<file path="config.mk">
export PLATFORM = asap7
export DESIGN_NAME = mult_share_arbiter
export DESIGN_NICKNAME = d
export VERILOG_FILES = /design/src/rtl/mult_share_arbiter.sv
export SDC_FILE = /design/constraint.sdc
export NUM_CORES = 1
export LEC_CHECK = 0
export ABC_AREA = 1
export BUFFER_PORTS_ARGS = -buffer_cell BUFx4_ASAP7_75t_R
export CORE_MARGIN = 2.5
export CORE_UTILIZATION = 38
export CORNER = BC
export DETAILED_ROUTE_END_ITERATION = 10
export PLACE_DENSITY = 0.71
export REMOVE_ABC_BUFFERS = 1
export SLEW_MARGIN = 5
export SYNTH_ARGS = -nofsm -noshare
export SYNTH_HDL_FRONTEND = slang
export SYNTH_SLANG_ARGS = --single-unit
</file>
<file path="constraint.sdc">
# times in ps, capacitances in fF
create_clock -name clk -period 515 [get_ports clk]
set_input_delay 0 -clock clk [delete_from_list [all_inputs] [get_ports clk]]
set_output_delay 0 -clock clk [all_outputs]
set_load 1 [all_outputs]
</file>
<file path="src/rtl/mult_share_arbiter.sv">
// Arbiter that time-shares one unsigned 4x4 multiplier among NREQ requesters (round-robin).
// Define MULT_ARB_FIXED_PRIO_EN for fixed priority (lowest index wins, no last_winner register).

module multiplierFourToFour (
   input  logic [3:0] a,
   input  logic [3:0] b,
   output logic [7:0] p
);
   assign p = {4'b0000, a} * {4'b0000, b};
endmodule

module mult_share_arbiter #(
   parameter  int NREQ = 4,
   localparam int ID_W = $clog2(NREQ)
) (
   input  logic              clk,
   input  logic              rst_n,
   input  logic [NREQ-1:0]   req_i,
   input  logic [4*NREQ-1:0] a_i,
   input  logic [4*NREQ-1:0] b_i,
   output logic [NREQ-1:0]   ack_o,
   output logic              done_o,
   output logic [7:0]        result_o,
   output logic [ID_W-1:0]   result_id_o,
   output logic              busy_o,
   output logic [1:0]        state_o
);

   // Handshake: requester i holds req_i[i] and its operands until the one-cycle
   // ack_o[i]; done_o is a one-cycle pulse qualifying result_o/result_id_o.

   typedef enum logic [1:0] {
      IDLE = 2'd0,
      MUL  = 2'd1,
      RESP = 2'd2
   } state_t;

   state_t          state_q, state_d;
   logic [3:0]      op_a_q, op_b_q;
   logic [3:0]      sel_a, sel_b;
   logic [ID_W-1:0] id_q;
   logic [ID_W-1:0] win;
   logic [NREQ-1:0] grant;
   logic            found;
   logic [7:0]      product;

`ifdef MULT_ARB_FIXED_PRIO_EN
   always_comb begin
      win   = '0;
      grant = '0;
      sel_a = '0;
      sel_b = '0;
      found = 1'b0;
      for (int i = 0; i < NREQ; i++) begin
         if (req_i[i] && !found) begin
            found    = 1'b1;
            win      = ID_W'(i);
            grant[i] = 1'b1;
            sel_a    = a_i[4*i +: 4];
            sel_b    = b_i[4*i +: 4];
         end
      end
   end
`else
   logic [ID_W-1:0] last_q;

   // First pass looks above the last winner, second pass wraps around to index 0.
   always_comb begin
      win   = '0;
      grant = '0;
      sel_a = '0;
      sel_b = '0;
      found = 1'b0;
      for (int i = 0; i < NREQ; i++) begin
         if (req_i[i] && !found && (i > int'(last_q))) begin
            found    = 1'b1;
            win      = ID_W'(i);
            grant[i] = 1'b1;
            sel_a    = a_i[4*i +: 4];
            sel_b    = b_i[4*i +: 4];
         end
      end
      for (int i = 0; i < NREQ; i++) begin
         if (req_i[i] && !found) begin
            found    = 1'b1;
            win      = ID_W'(i);
            grant[i] = 1'b1;
            sel_a    = a_i[4*i +: 4];
            sel_b    = b_i[4*i +: 4];
         end
      end
   end

   always_ff @(posedge clk or negedge rst_n) begin
      if (!rst_n) begin
         last_q <= ID_W'(NREQ - 1);
      end else if (state_q == IDLE && found) begin
         last_q <= win;
      end
   end
`endif

   always_ff @(posedge clk or negedge rst_n) begin
      if (!rst_n) begin
         state_q <= IDLE;
      end else begin
         state_q <= state_d;
      end
   end

   always_comb begin
      state_d = state_q;
      case (state_q)
         IDLE:    if (found) state_d = MUL;
         MUL:     state_d = RESP;
         RESP:    state_d = IDLE;
         default: state_d = IDLE;
      endcase
   end

   always_comb begin
      busy_o  = (state_q != IDLE);
      state_o = state_q;
   end

   // The multiplier only ever sees the captured operands.
   multiplierFourToFour u_mult (
      .a (op_a_q),
      .b (op_b_q),
      .p (product)
   );

   always_ff @(posedge clk or negedge rst_n) begin
      if (!rst_n) begin
         op_a_q      <= '0;
         op_b_q      <= '0;
         id_q        <= '0;
         ack_o       <= '0;
         done_o      <= 1'b0;
         result_o    <= 8'h00;
         result_id_o <= '0;
      end else begin
         ack_o  <= '0;
         done_o <= 1'b0;
         case (state_q)
            IDLE: begin
               if (found) begin
                  op_a_q <= sel_a;
                  op_b_q <= sel_b;
                  id_q   <= win;
                  ack_o  <= grant;
               end
            end
            MUL: begin
               result_o    <= product;
               result_id_o <= id_q;
               done_o      <= 1'b1;
            end
            default: ;
         endcase
      end
   end

endmodule

</file>
==> reports/results.txt, run 1 <==
achievable frequency: 2480 MHz
Filler Cells Inserted: 463
Crit Path Category: reg -> reg
worst-case clock buffer depth: 2
detailed-route wire length per cell: 1.54 um
count of inserted antenna diode cells: 0
Std-Cell Rows: 34
via count of the first global-routing pass: 2366
Boundary Pins: 56
gate count after technology mapping: 266
Seq/Total Area, Yosys: 32.8%
R2R cell count: 11
number of nets at the end of the flow: 423
CTS tree: built
CTS resizes: 0
endpoint arrival time on the critical path: 427 ps
Max-Slew Margin vs Limit: 49.5%
vias per inst: 5.36
drt total wl: 695 um
ratio of cells with drive above 1 in the final layout: 36.6%
most used cells in the layout excluding fill and tap cells: BUFx4_ASAP7_75t_R, INVx1_ASAP7_75t_R, BUFx2_ASAP7_75t_R, AOI21x1_ASAP7_75t_R
Inserted Clock Buffers: 5
final hold violation count: 0
routability cong.: 0.518
area occupied by registers: 11.0 sq um
die area: 207 sq um
combined area of all synthesized cells: 33.6 sq um
flops & latches, synth: 29
RSZ-0062 raised after global routing: no
max-slew violations: 0
Residual DRC: 0
initial core utilization: 39.1%
max-cap check violation count: 0
latest clock arrival within the worst-skew pair: 38 ps
chip height: 14.4 um
iteration-0 DRC count of the detailed router: 25
Data required, critical path: 539 ps
worst-margin pin slew: 161 ps
clock period minus worst slack: 403 ps
Core Area: 85.8 sq um
period utilisation layout: 78.3%
endpoint kind of the worst setup timing path: register
GRT Util Overall: 4.14%
number of unique standard cell types used by synthesis: 31
global route overflow: 0
result of the run: completed
via total after detailed routing: 2416
total half-perimeter wirelength after legalization and detailed placement: 592 um
Layout Skew: 3.29 ps
Synth Flop Type: DFFASRHQNx1_ASAP7_75t_R
Clock H-tree levels: 2
number of clock sinks seen by CTS: 29
horizontal die dimension: 14.4 um
class of the worst hold path: in -> async
largest net degree at the start of global routing: 30
combined area of the multi-input logic cells: 19.7 sq um
clock-pin transition on the worst setup and hold timing paths: 22 ps
root buffer cell: BUFx2_ASAP7_75t_R
CP Max Fanout: 6
share of synthesized flip-flops with an asynchronous set or reset: 100%
launching element type of the critical path: register
number of nets with antenna violations after detailed routing: 0
first-pass GRT wire length: 1140 um
first drt pass iteration count: 2
leading cell type in the layout, fill and taps excluded: BUFx4_ASAP7_75t_R
synthesized area divided by synthesized cell count: 0.126 sq um
warnings from Yosys: 1
setup total negative slack: 0 ps
number of port buffers: 55
growth of design area from synthesis to finish: 33.7%
final setup violation count: 0
[repair_timing]
item | in CTS | in global routing
hold buffers | 32 | 0
setup buffers | 0 | 0
endpoints found under the hold margin | 39 | 0
[critical path, cell delays in order, from the launching register on]
cell and delay [ps]:
DFFASRHQNx1_ASAP7_75t_R 71, NOR2x2_ASAP7_75t_R 18, NOR2x2_ASAP7_75t_R 12, AO21x1_ASAP7_75t_R 18, XOR2x2_ASAP7_75t_R 25, FAx1_ASAP7_75t_R 115, FAx1_ASAP7_75t_R 59, INVx1_ASAP7_75t_R 15
AOI21x1_ASAP7_75t_R 14, AOI21x1_ASAP7_75t_R 12, XOR2x1_ASAP7_75t_R 19, OAI21x1_ASAP7_75t_R 9
[layer usage]
layer	vias to the layer above	track usage, %	routed length [um]
M7	-	0	0
M6	0	0	0
M5	0	1.26	19
M4	22	3.12	99
M3	110	7.91	325
M2	1268	7.99	251
M1	1016	-	-
[final cells by class]
class	instances	area share, %
inverters	52	5.13
flip-flops and latches	29	24.5
multi-input cells	178	43.8
clock buffers	6	1.20
well taps	68	4.42
repair buffers	87	17.7
clock inverters	2	0.357
tie cells	29	2.83
[path summary, 6_finish.rpt]
kind	startpoint	to	slack (ps)
worst min register to register	result_o[1]	result_o[1]	40
min in group clk	b_i[5]	op_b_q[1]	2
worst max register to register	op_b_q[2]	result_o[6]	112
worst max-delay path	op_b_q[2]	result_o[6]	112
max in group asynchronous	rst_n	last_q[0]	468
worst min-delay path	rst_n	state_o[1]	1
[flip-flops by register name, indices dropped and copies added (netlist names)]
| signal | cells |
|---|---|
| ack_o | 4 |
| result_o | 8 |
| last_q | 2 |
| op_b_q | 4 |
| id_q | 2 |
| result_id_o | 2 |
| state_o | 2 |
| op_a_q | 4 |
| done_o | 1 |
[stage by stage]
stage	setup WS, ps	utilization [%]	cell area [sq um]	hold slack [ps]	cells
2_1_floorplan	136	-	34.2	-25.8	288
3_3_place_gp	121	48.8	41.8	11.3	411
3_5_place_dp	112	48.8	41.8	11.4	411
4_1_cts	109	52.3	44.9	1.13	451
5_1_grt	98.6	52.3	44.9	0.0977	451
6_report	112	52.3	44.9	1.15	451
[Yosys cell counts, types with 3 or more instances]
cell	n	share of area [%]
NAND3x1_ASAP7_75t_R	3	1.4
OR2x2_ASAP7_75t_R	3	0.78
BUFx3_ASAP7_75t_R	3	0.78
AND2x2_ASAP7_75t_R	18	4.7
DFFASRHQNx1_ASAP7_75t_R	29	33
NOR2x1_ASAP7_75t_R	24	6.3
MAJx2_ASAP7_75t_R	3	1.2
AND3x1_ASAP7_75t_R	11	2.9
XOR2x1_ASAP7_75t_R	6	3.1
NOR2x2_ASAP7_75t_R	5	2.2
AOI21x1_ASAP7_75t_R	31	11
OAI21x1_ASAP7_75t_R	14	4.9
NOR3x1_ASAP7_75t_R	4	1.9
AO21x1_ASAP7_75t_R	11	2.9
INVx1_ASAP7_75t_R	50	6.5
NAND2x1_ASAP7_75t_R	25	6.5
FAx1_ASAP7_75t_R	3	1.8
XOR2x2_ASAP7_75t_R	6	2.9
[cell families after synthesis]
logic type,synth area share [%]
AO/OA/AOI/OAI,20.8
XOR/XNOR,6.99
adder cells (fa/ha/maj),3.00
buffers and inverters,8.51
flip-flops,32.8
other,0.130
AND/OR/NAND/NOR,27.8
Power of run 1 is not shown: default switching activity piles up to over one toggle a cycle in this logic, so the estimate is an artifact.
==> run 2, diff against run 1 <==
==> constraint.sdc (replaced) <==
# times in ps, capacitances in fF
create_clock -name clk -period 415 [get_ports clk]
set_input_delay 0 -clock clk [delete_from_list [all_inputs] [get_ports clk]]
set_output_delay 0 -clock clk [all_outputs]
set_load 1 [all_outputs]
==> run 2 against run 1 <==
Compared with the run above: non-clock buffer count increased by 3; cell count increased by 0.67%; die area unchanged; highest routed layer unchanged; setup slack got worse by 23 ps; routed wire length decreased by 1.6%; sequential cell count unchanged.
==> reports/results.txt, run 2 (synthesis results as in run 1) <==
area occupied by registers: 11.0 sq um
leading cell type in the layout, fill and taps excluded: BUFx4_ASAP7_75t_R
ratio of cells with drive above 1 in the final layout: 37.0%
final hold violation count: 0
latest clock arrival within the worst-skew pair: 38 ps
Data required, critical path: 437 ps
top metal layer carrying routed signals: M5
largest net degree at the start of global routing: 30
launching element type of the critical path: register
worst-case clock buffer depth: 2
growth of design area from synthesis to finish: 34.4%
clock-pin transition on the worst setup and hold timing paths: 22 ps
Crit Path Category: reg -> reg
final setup violation count: 0
CTS tree: built
GRT Util Overall: 4.14%
RSZ-0062 raised after global routing: no
number of flip-flops under the largest register name: 8
area after detailed placement: 41.8 sq um
CTS resizes: 0
first drt pass iteration count: 2
clock period minus worst slack: 326 ps
M3 wire len: 312 um
Clock H-tree levels: 2
dominant delay contributor by cell family on the critical path: adder cells
max-cap check violation count: 0
root buffer cell: BUFx2_ASAP7_75t_R
Layout Skew: 3.93 ps
Reg-to-Reg End: result_o[6]
iteration-0 DRC count of the detailed router: 23
Std-Cell Rows: 34
R2R cell count: 12
crit path launch: op_b_q[2]
minimum setup slack among reg-to-reg paths: 89 ps
setup total negative slack: 0 ps
routability cong.: 0.520
Max-Slew Margin vs Limit: 48.8%
worst hold slack: 1.68 ps
count of inserted antenna diode cells: 0
max-slew violations: 0
vias per inst: 5.34
chip height: 14.4 um
drt total wl: 684 um
achievable frequency: 3070 MHz
M4 Wirelength: 88 um
summed area of non-filler cells in the final layout: 45.1 sq um
wire length on M2: 263 um
Core Area: 85.8 sq um
result of the run: completed
combined area of the multi-input logic cells: 19.7 sq um
number of nets at the end of the flow: 426
Worst path slowest cell: DFFASRHQNx1_ASAP7_75t_R
worst-margin pin slew: 164 ps
buffer and inverter count on the worst path: 2
horizontal die dimension: 14.4 um
total number of cells along the worst setup path: 12
number of nets with antenna violations after detailed routing: 0
utilization of the core after routing: 52.6%
initial core utilization: 39.1%
crit path capture: result_o[6]
via count of the first global-routing pass: 2383
number of port buffers: 55
via total after detailed routing: 2426
slowest stage delay, CP: 71 ps
first-pass GRT wire length: 1140 um
global route overflow: 0
most used cells in the layout excluding fill and tap cells: BUFx4_ASAP7_75t_R, INVx1_ASAP7_75t_R, BUFx2_ASAP7_75t_R, AOI21x1_ASAP7_75t_R
detailed-route wire length per cell: 1.51 um
total half-perimeter wirelength after legalization and detailed placement: 582 um
endpoint arrival time on the critical path: 348 ps
CP Max Fanout: 6
register containing the most flip-flops in the final layout: result_o
class of the worst hold path: in -> async
Residual DRC: 0
Filler Cells Inserted: 483
number of clock sinks seen by CTS: 29
CP Cell Sequence: NOR2x2, NOR2x2, AO21x1, XOR2x2, FAx1, BUFx3, FAx1, INVx1, AOI21x1, AOI21x1, XOR2x1, OAI21x1
Reg-to-Reg Start: op_b_q[2]
die area: 207 sq um
Boundary Pins: 56
Inserted Clock Buffers: 5
period utilisation layout: 78.5%
endpoint kind of the worst setup timing path: register
## run 2: cell types whose count changed in the layout (fill, tap and decap cells not counted), sizes merged
| cell | previous run | this run |
|---|---|---|
| BUF | 93 | 96 |
## run 2: layout make-up
class	instances	area share [%]
Clock inverter	2	0.356
Inverter	52	5.11
Tie cell	29	2.81
Multi-Input combinational cell	178	43.6
Sequential cell	29	24.4
Timing Repair Buffer	90	18.2
Tap cell	68	4.40
Clock buffer	6	1.20
## run 2: worst register-to-register path, stage delays in order, from the launching register on
cell and delay [ps]:
DFFASRHQNx1_ASAP7_75t_R 71, NOR2x2_ASAP7_75t_R 20, NOR2x2_ASAP7_75t_R 13, AO21x1_ASAP7_75t_R 18, XOR2x2_ASAP7_75t_R 21, FAx1_ASAP7_75t_R 53
BUFx3_ASAP7_75t_R 23, FAx1_ASAP7_75t_R 28, INVx1_ASAP7_75t_R 13, AOI21x1_ASAP7_75t_R 13, AOI21x1_ASAP7_75t_R 11, XOR2x1_ASAP7_75t_R 20
OAI21x1_ASAP7_75t_R 10
## run 2: repair_timing
action / in CTS / in global routing
setup buffers: 0 / 2
hold buffers: 33 / 0
setup endpoints to repair: 0 / 1
endpoints found under the hold margin: 39 / 0
## run 2: routing by layer
layer / GRT usage, % / vias up
M1: - / 1020
M2: 8.32 / 1298
M3: 7.67 / 86
M4: 3.06 / 22
M5: 1.30 / 0
M6: 0 / 0
M7: 0 / -
## run 2: worst min path at each step
| stage | startpoint | depth (start not counted) | slack [ps] | end |
|---|---|---|---|---|
| CTS | b_i[4] | 6 | 0.9 | op_b_q[0] |
| global route | b_i[12] | 5 | 1 | op_b_q[0] |
| floorplan | rst_n | 0 | -26 | last_q[0] |
| global placement | rst_n | 1 | 11 | done_o |
| finish | rst_n | 3 | 2 | result_id_o[1] |
| detailed placement | rst_n | 1 | 11 | done_o |
## run 2: metrics by stage
| stage | setup WS, ps | instances |
|---|---|---|
| 6_report | 89.1 | 454 |
| 5_1_grt | 78.0 | 454 |
| 4_1_cts | 9.23 | 452 |
| 3_5_place_dp | 13.7 | 411 |
| 3_3_place_gp | 20.3 | 411 |
| 2_1_floorplan | 36.5 | 288 |
Power of run 2 is left out for the same reason.
==> run 3, diff against run 2 <==
--- a/config.mk
+++ b/config.mk
@@ -11,7 +11,7 @@
 export CORE_UTILIZATION = 38
 export CORNER = BC
 export DETAILED_ROUTE_END_ITERATION = 10
-export PLACE_DENSITY = 0.71
+export PLACE_DENSITY = 0.74
 export REMOVE_ABC_BUFFERS = 1
 export SLEW_MARGIN = 5
 export SYNTH_ARGS = -nofsm -noshare
==> constraint.sdc (replaced) <==
# times in ps, capacitances in fF
create_clock -name clk -period 279 [get_ports clk]
set_input_delay 0 -clock clk [delete_from_list [all_inputs] [get_ports clk]]
set_output_delay 0 -clock clk [all_outputs]
set_load 1 [all_outputs]
==> run 3 against run 2 <==
Compared with the run above: the run now ends with hold timing unresolved; die area did not move; sequential cell count did not move; register-to-register slack got worse by 85 ps; design area rose by 2.7%; first-iteration DRC count fell by 26%; critical endpoint is now result_o[5]; largest cell class unchanged; highest routed layer unchanged.
==> reports/results.txt, run 3 (synthesis results as in run 1) <==
result of the run: finished, violations left
violated checks: hold timing
Crit Path Category: reg -> reg
number of nets at the end of the flow: 439
final hold violation count: 3
max-cap check violation count: 0
combined area of the multi-input logic cells: 19.7 sq um
die area: 207 sq um
final setup violation count: 0
summed area of non-filler cells in the final layout: 46.3 sq um
clock-pin transition on the worst setup and hold timing paths: 24 ps
global route overflow: 0
slowest stage delay, CP: 54 ps
utilization of the core after routing: 54.0%
number of flip-flops under the largest register name: 8
endpoint arrival time on the critical path: 298 ps
register containing the most flip-flops in the final layout: result_o
number of port buffers: 55
Clock H-tree levels: 2
Filler Cells Inserted: 465
number of clock sinks seen by CTS: 29
count of inserted antenna diode cells: 0
root buffer cell: BUFx2_ASAP7_75t_R
latest clock arrival within the worst-skew pair: 38 ps
Reg-to-Reg End: result_o[5]
CTS tree: built
Crit path top cell by count: BUFx3_ASAP7_75t_R
leading cell type in the layout, fill and taps excluded: BUFx4_ASAP7_75t_R
Inserted Clock Buffers: 5
Layout Skew: 3.79 ps
Core Area: 85.8 sq um
largest net degree at the start of global routing: 30
Max-Slew Margin vs Limit: 69.0%
crit path capture: result_o[5]
Data required, critical path: 302 ps
crit path launch: op_b_q[2]
vias per inst: 5.41
area occupied by registers: 11.0 sq um
class of the worst hold path: in -> async
routability cong.: 0.532
achievable frequency: 3640 MHz
growth of design area from synthesis to finish: 38.0%
ratio of cells with drive above 1 in the final layout: 39.1%
worst-case clock buffer depth: 2
iteration-0 DRC count of the detailed router: 17
Reg-to-Reg Start: op_b_q[2]
first-pass GRT wire length: 1180 um
period utilisation layout: 98.5%
GRT Util Overall: 4.29%
Std-Cell Rows: 34
max-slew violations: 0
CTS resizes: 0
chip height: 14.4 um
CP Max Fanout: 3
clock period minus worst slack: 275 ps
launching element type of the critical path: register
R2R cell count: 13
RSZ-0062 raised after global routing: yes
Worst path slowest cell: DFFASRHQNx1_ASAP7_75t_R
worst hold slack: -0.766 ps
minimum setup slack among reg-to-reg paths: 4 ps
area after detailed placement: 42.9 sq um
via total after detailed routing: 2527
first drt pass iteration count: 3
Residual DRC: 0
CP Cell Sequence: BUFx3, NOR2x2, AO21x1, XOR2x2, FAx1, BUFx3, BUFx3, XOR2x1, NAND2x1, AOI21x1, OAI21x1, NAND2x1, AOI21x1
detailed-route wire length per cell: 1.54 um
Boundary Pins: 56
number of nets with antenna violations after detailed routing: 0
horizontal die dimension: 14.4 um
setup total negative slack: 0 ps
most used cells in the layout excluding fill and tap cells: BUFx4_ASAP7_75t_R, INVx1_ASAP7_75t_R, BUFx2_ASAP7_75t_R, AOI21x1_ASAP7_75t_R
endpoint kind of the worst setup timing path: register
total half-perimeter wirelength after legalization and detailed placement: 608 um
via count of the first global-routing pass: 2523
worst-margin pin slew: 99.1 ps
drt total wl: 720 um
initial core utilization: 39.1%
-- run 3: cell types whose count changed in the layout (fill, tap and decap cells not counted) --
cell / before / now
BUFx3_ASAP7_75t_R: 2 / 14
BUFx6f_ASAP7_75t_R: 0 / 1
-- run 3: metrics by stage --
stage               instances  setup slack [ps]  hold slack [ps]
detailed placement        422            -0.594             11.0
global placement          422              5.05             11.2
CTS                       464             0.835             1.06
floorplan                 288             -99.5            -25.8
global route              467             -6.15            0.328
finish                    467              4.11           -0.766
-- run 3: final cells by class --
type	instances	share of cell area, %
multi-input cells	178	42.5
flip-flops and latches	29	23.7
repair buffers	103	20.3
inverters	52	4.97
well taps	68	4.28
tie cells	29	2.74
clock buffers	6	1.16
clock inverters	2	0.346
-- run 3: layer usage --
metal	wire length, um	vias up	track usage (%)
M2	256	1366	8.16
M3	342	95	8.33
M6	0	0	0
M5	21	0	1.36
M4	99	21	3.16
M7	0	-	0
M1	-	1045	-
-- run 3: worst min-delay path by stage --
stage / start / to / slack, ps / cells past startpoint
floorplan: rst_n / last_q[0] / -26 / 0
CTS: a_i[6] / op_a_q[2] / 1 / 6
global placement: rst_n / done_o / 11 / 1
global route: a_i[6] / op_a_q[2] / 0.3 / 6
detailed placement: rst_n / done_o / 11 / 1
finish: rst_n / result_o[2] / -0.8 / 3
-- run 3: timing repair --
| item | in CTS | in global routing |
|---|---|---|
| setup endpoints to repair | 1 | 1 |
| endpoints found under the hold margin | 40 | 0 |
| cloned | 0 | 0 |
| pin swaps | 0 | 3 |
| setup buffers | 1 | 3 |
| hold buffers | 33 | 0 |
-- run 3: worst max-delay path, delay by kind of cell, from the launching register on --
family,cells,cell delay (ps)
fa+ha+maj,1,30
simple gates,3,29
xor+xnor,2,45
flops,1,54
buf+inv,3,56
compound gates,4,45
Power of run 3 is left out for the same reason.
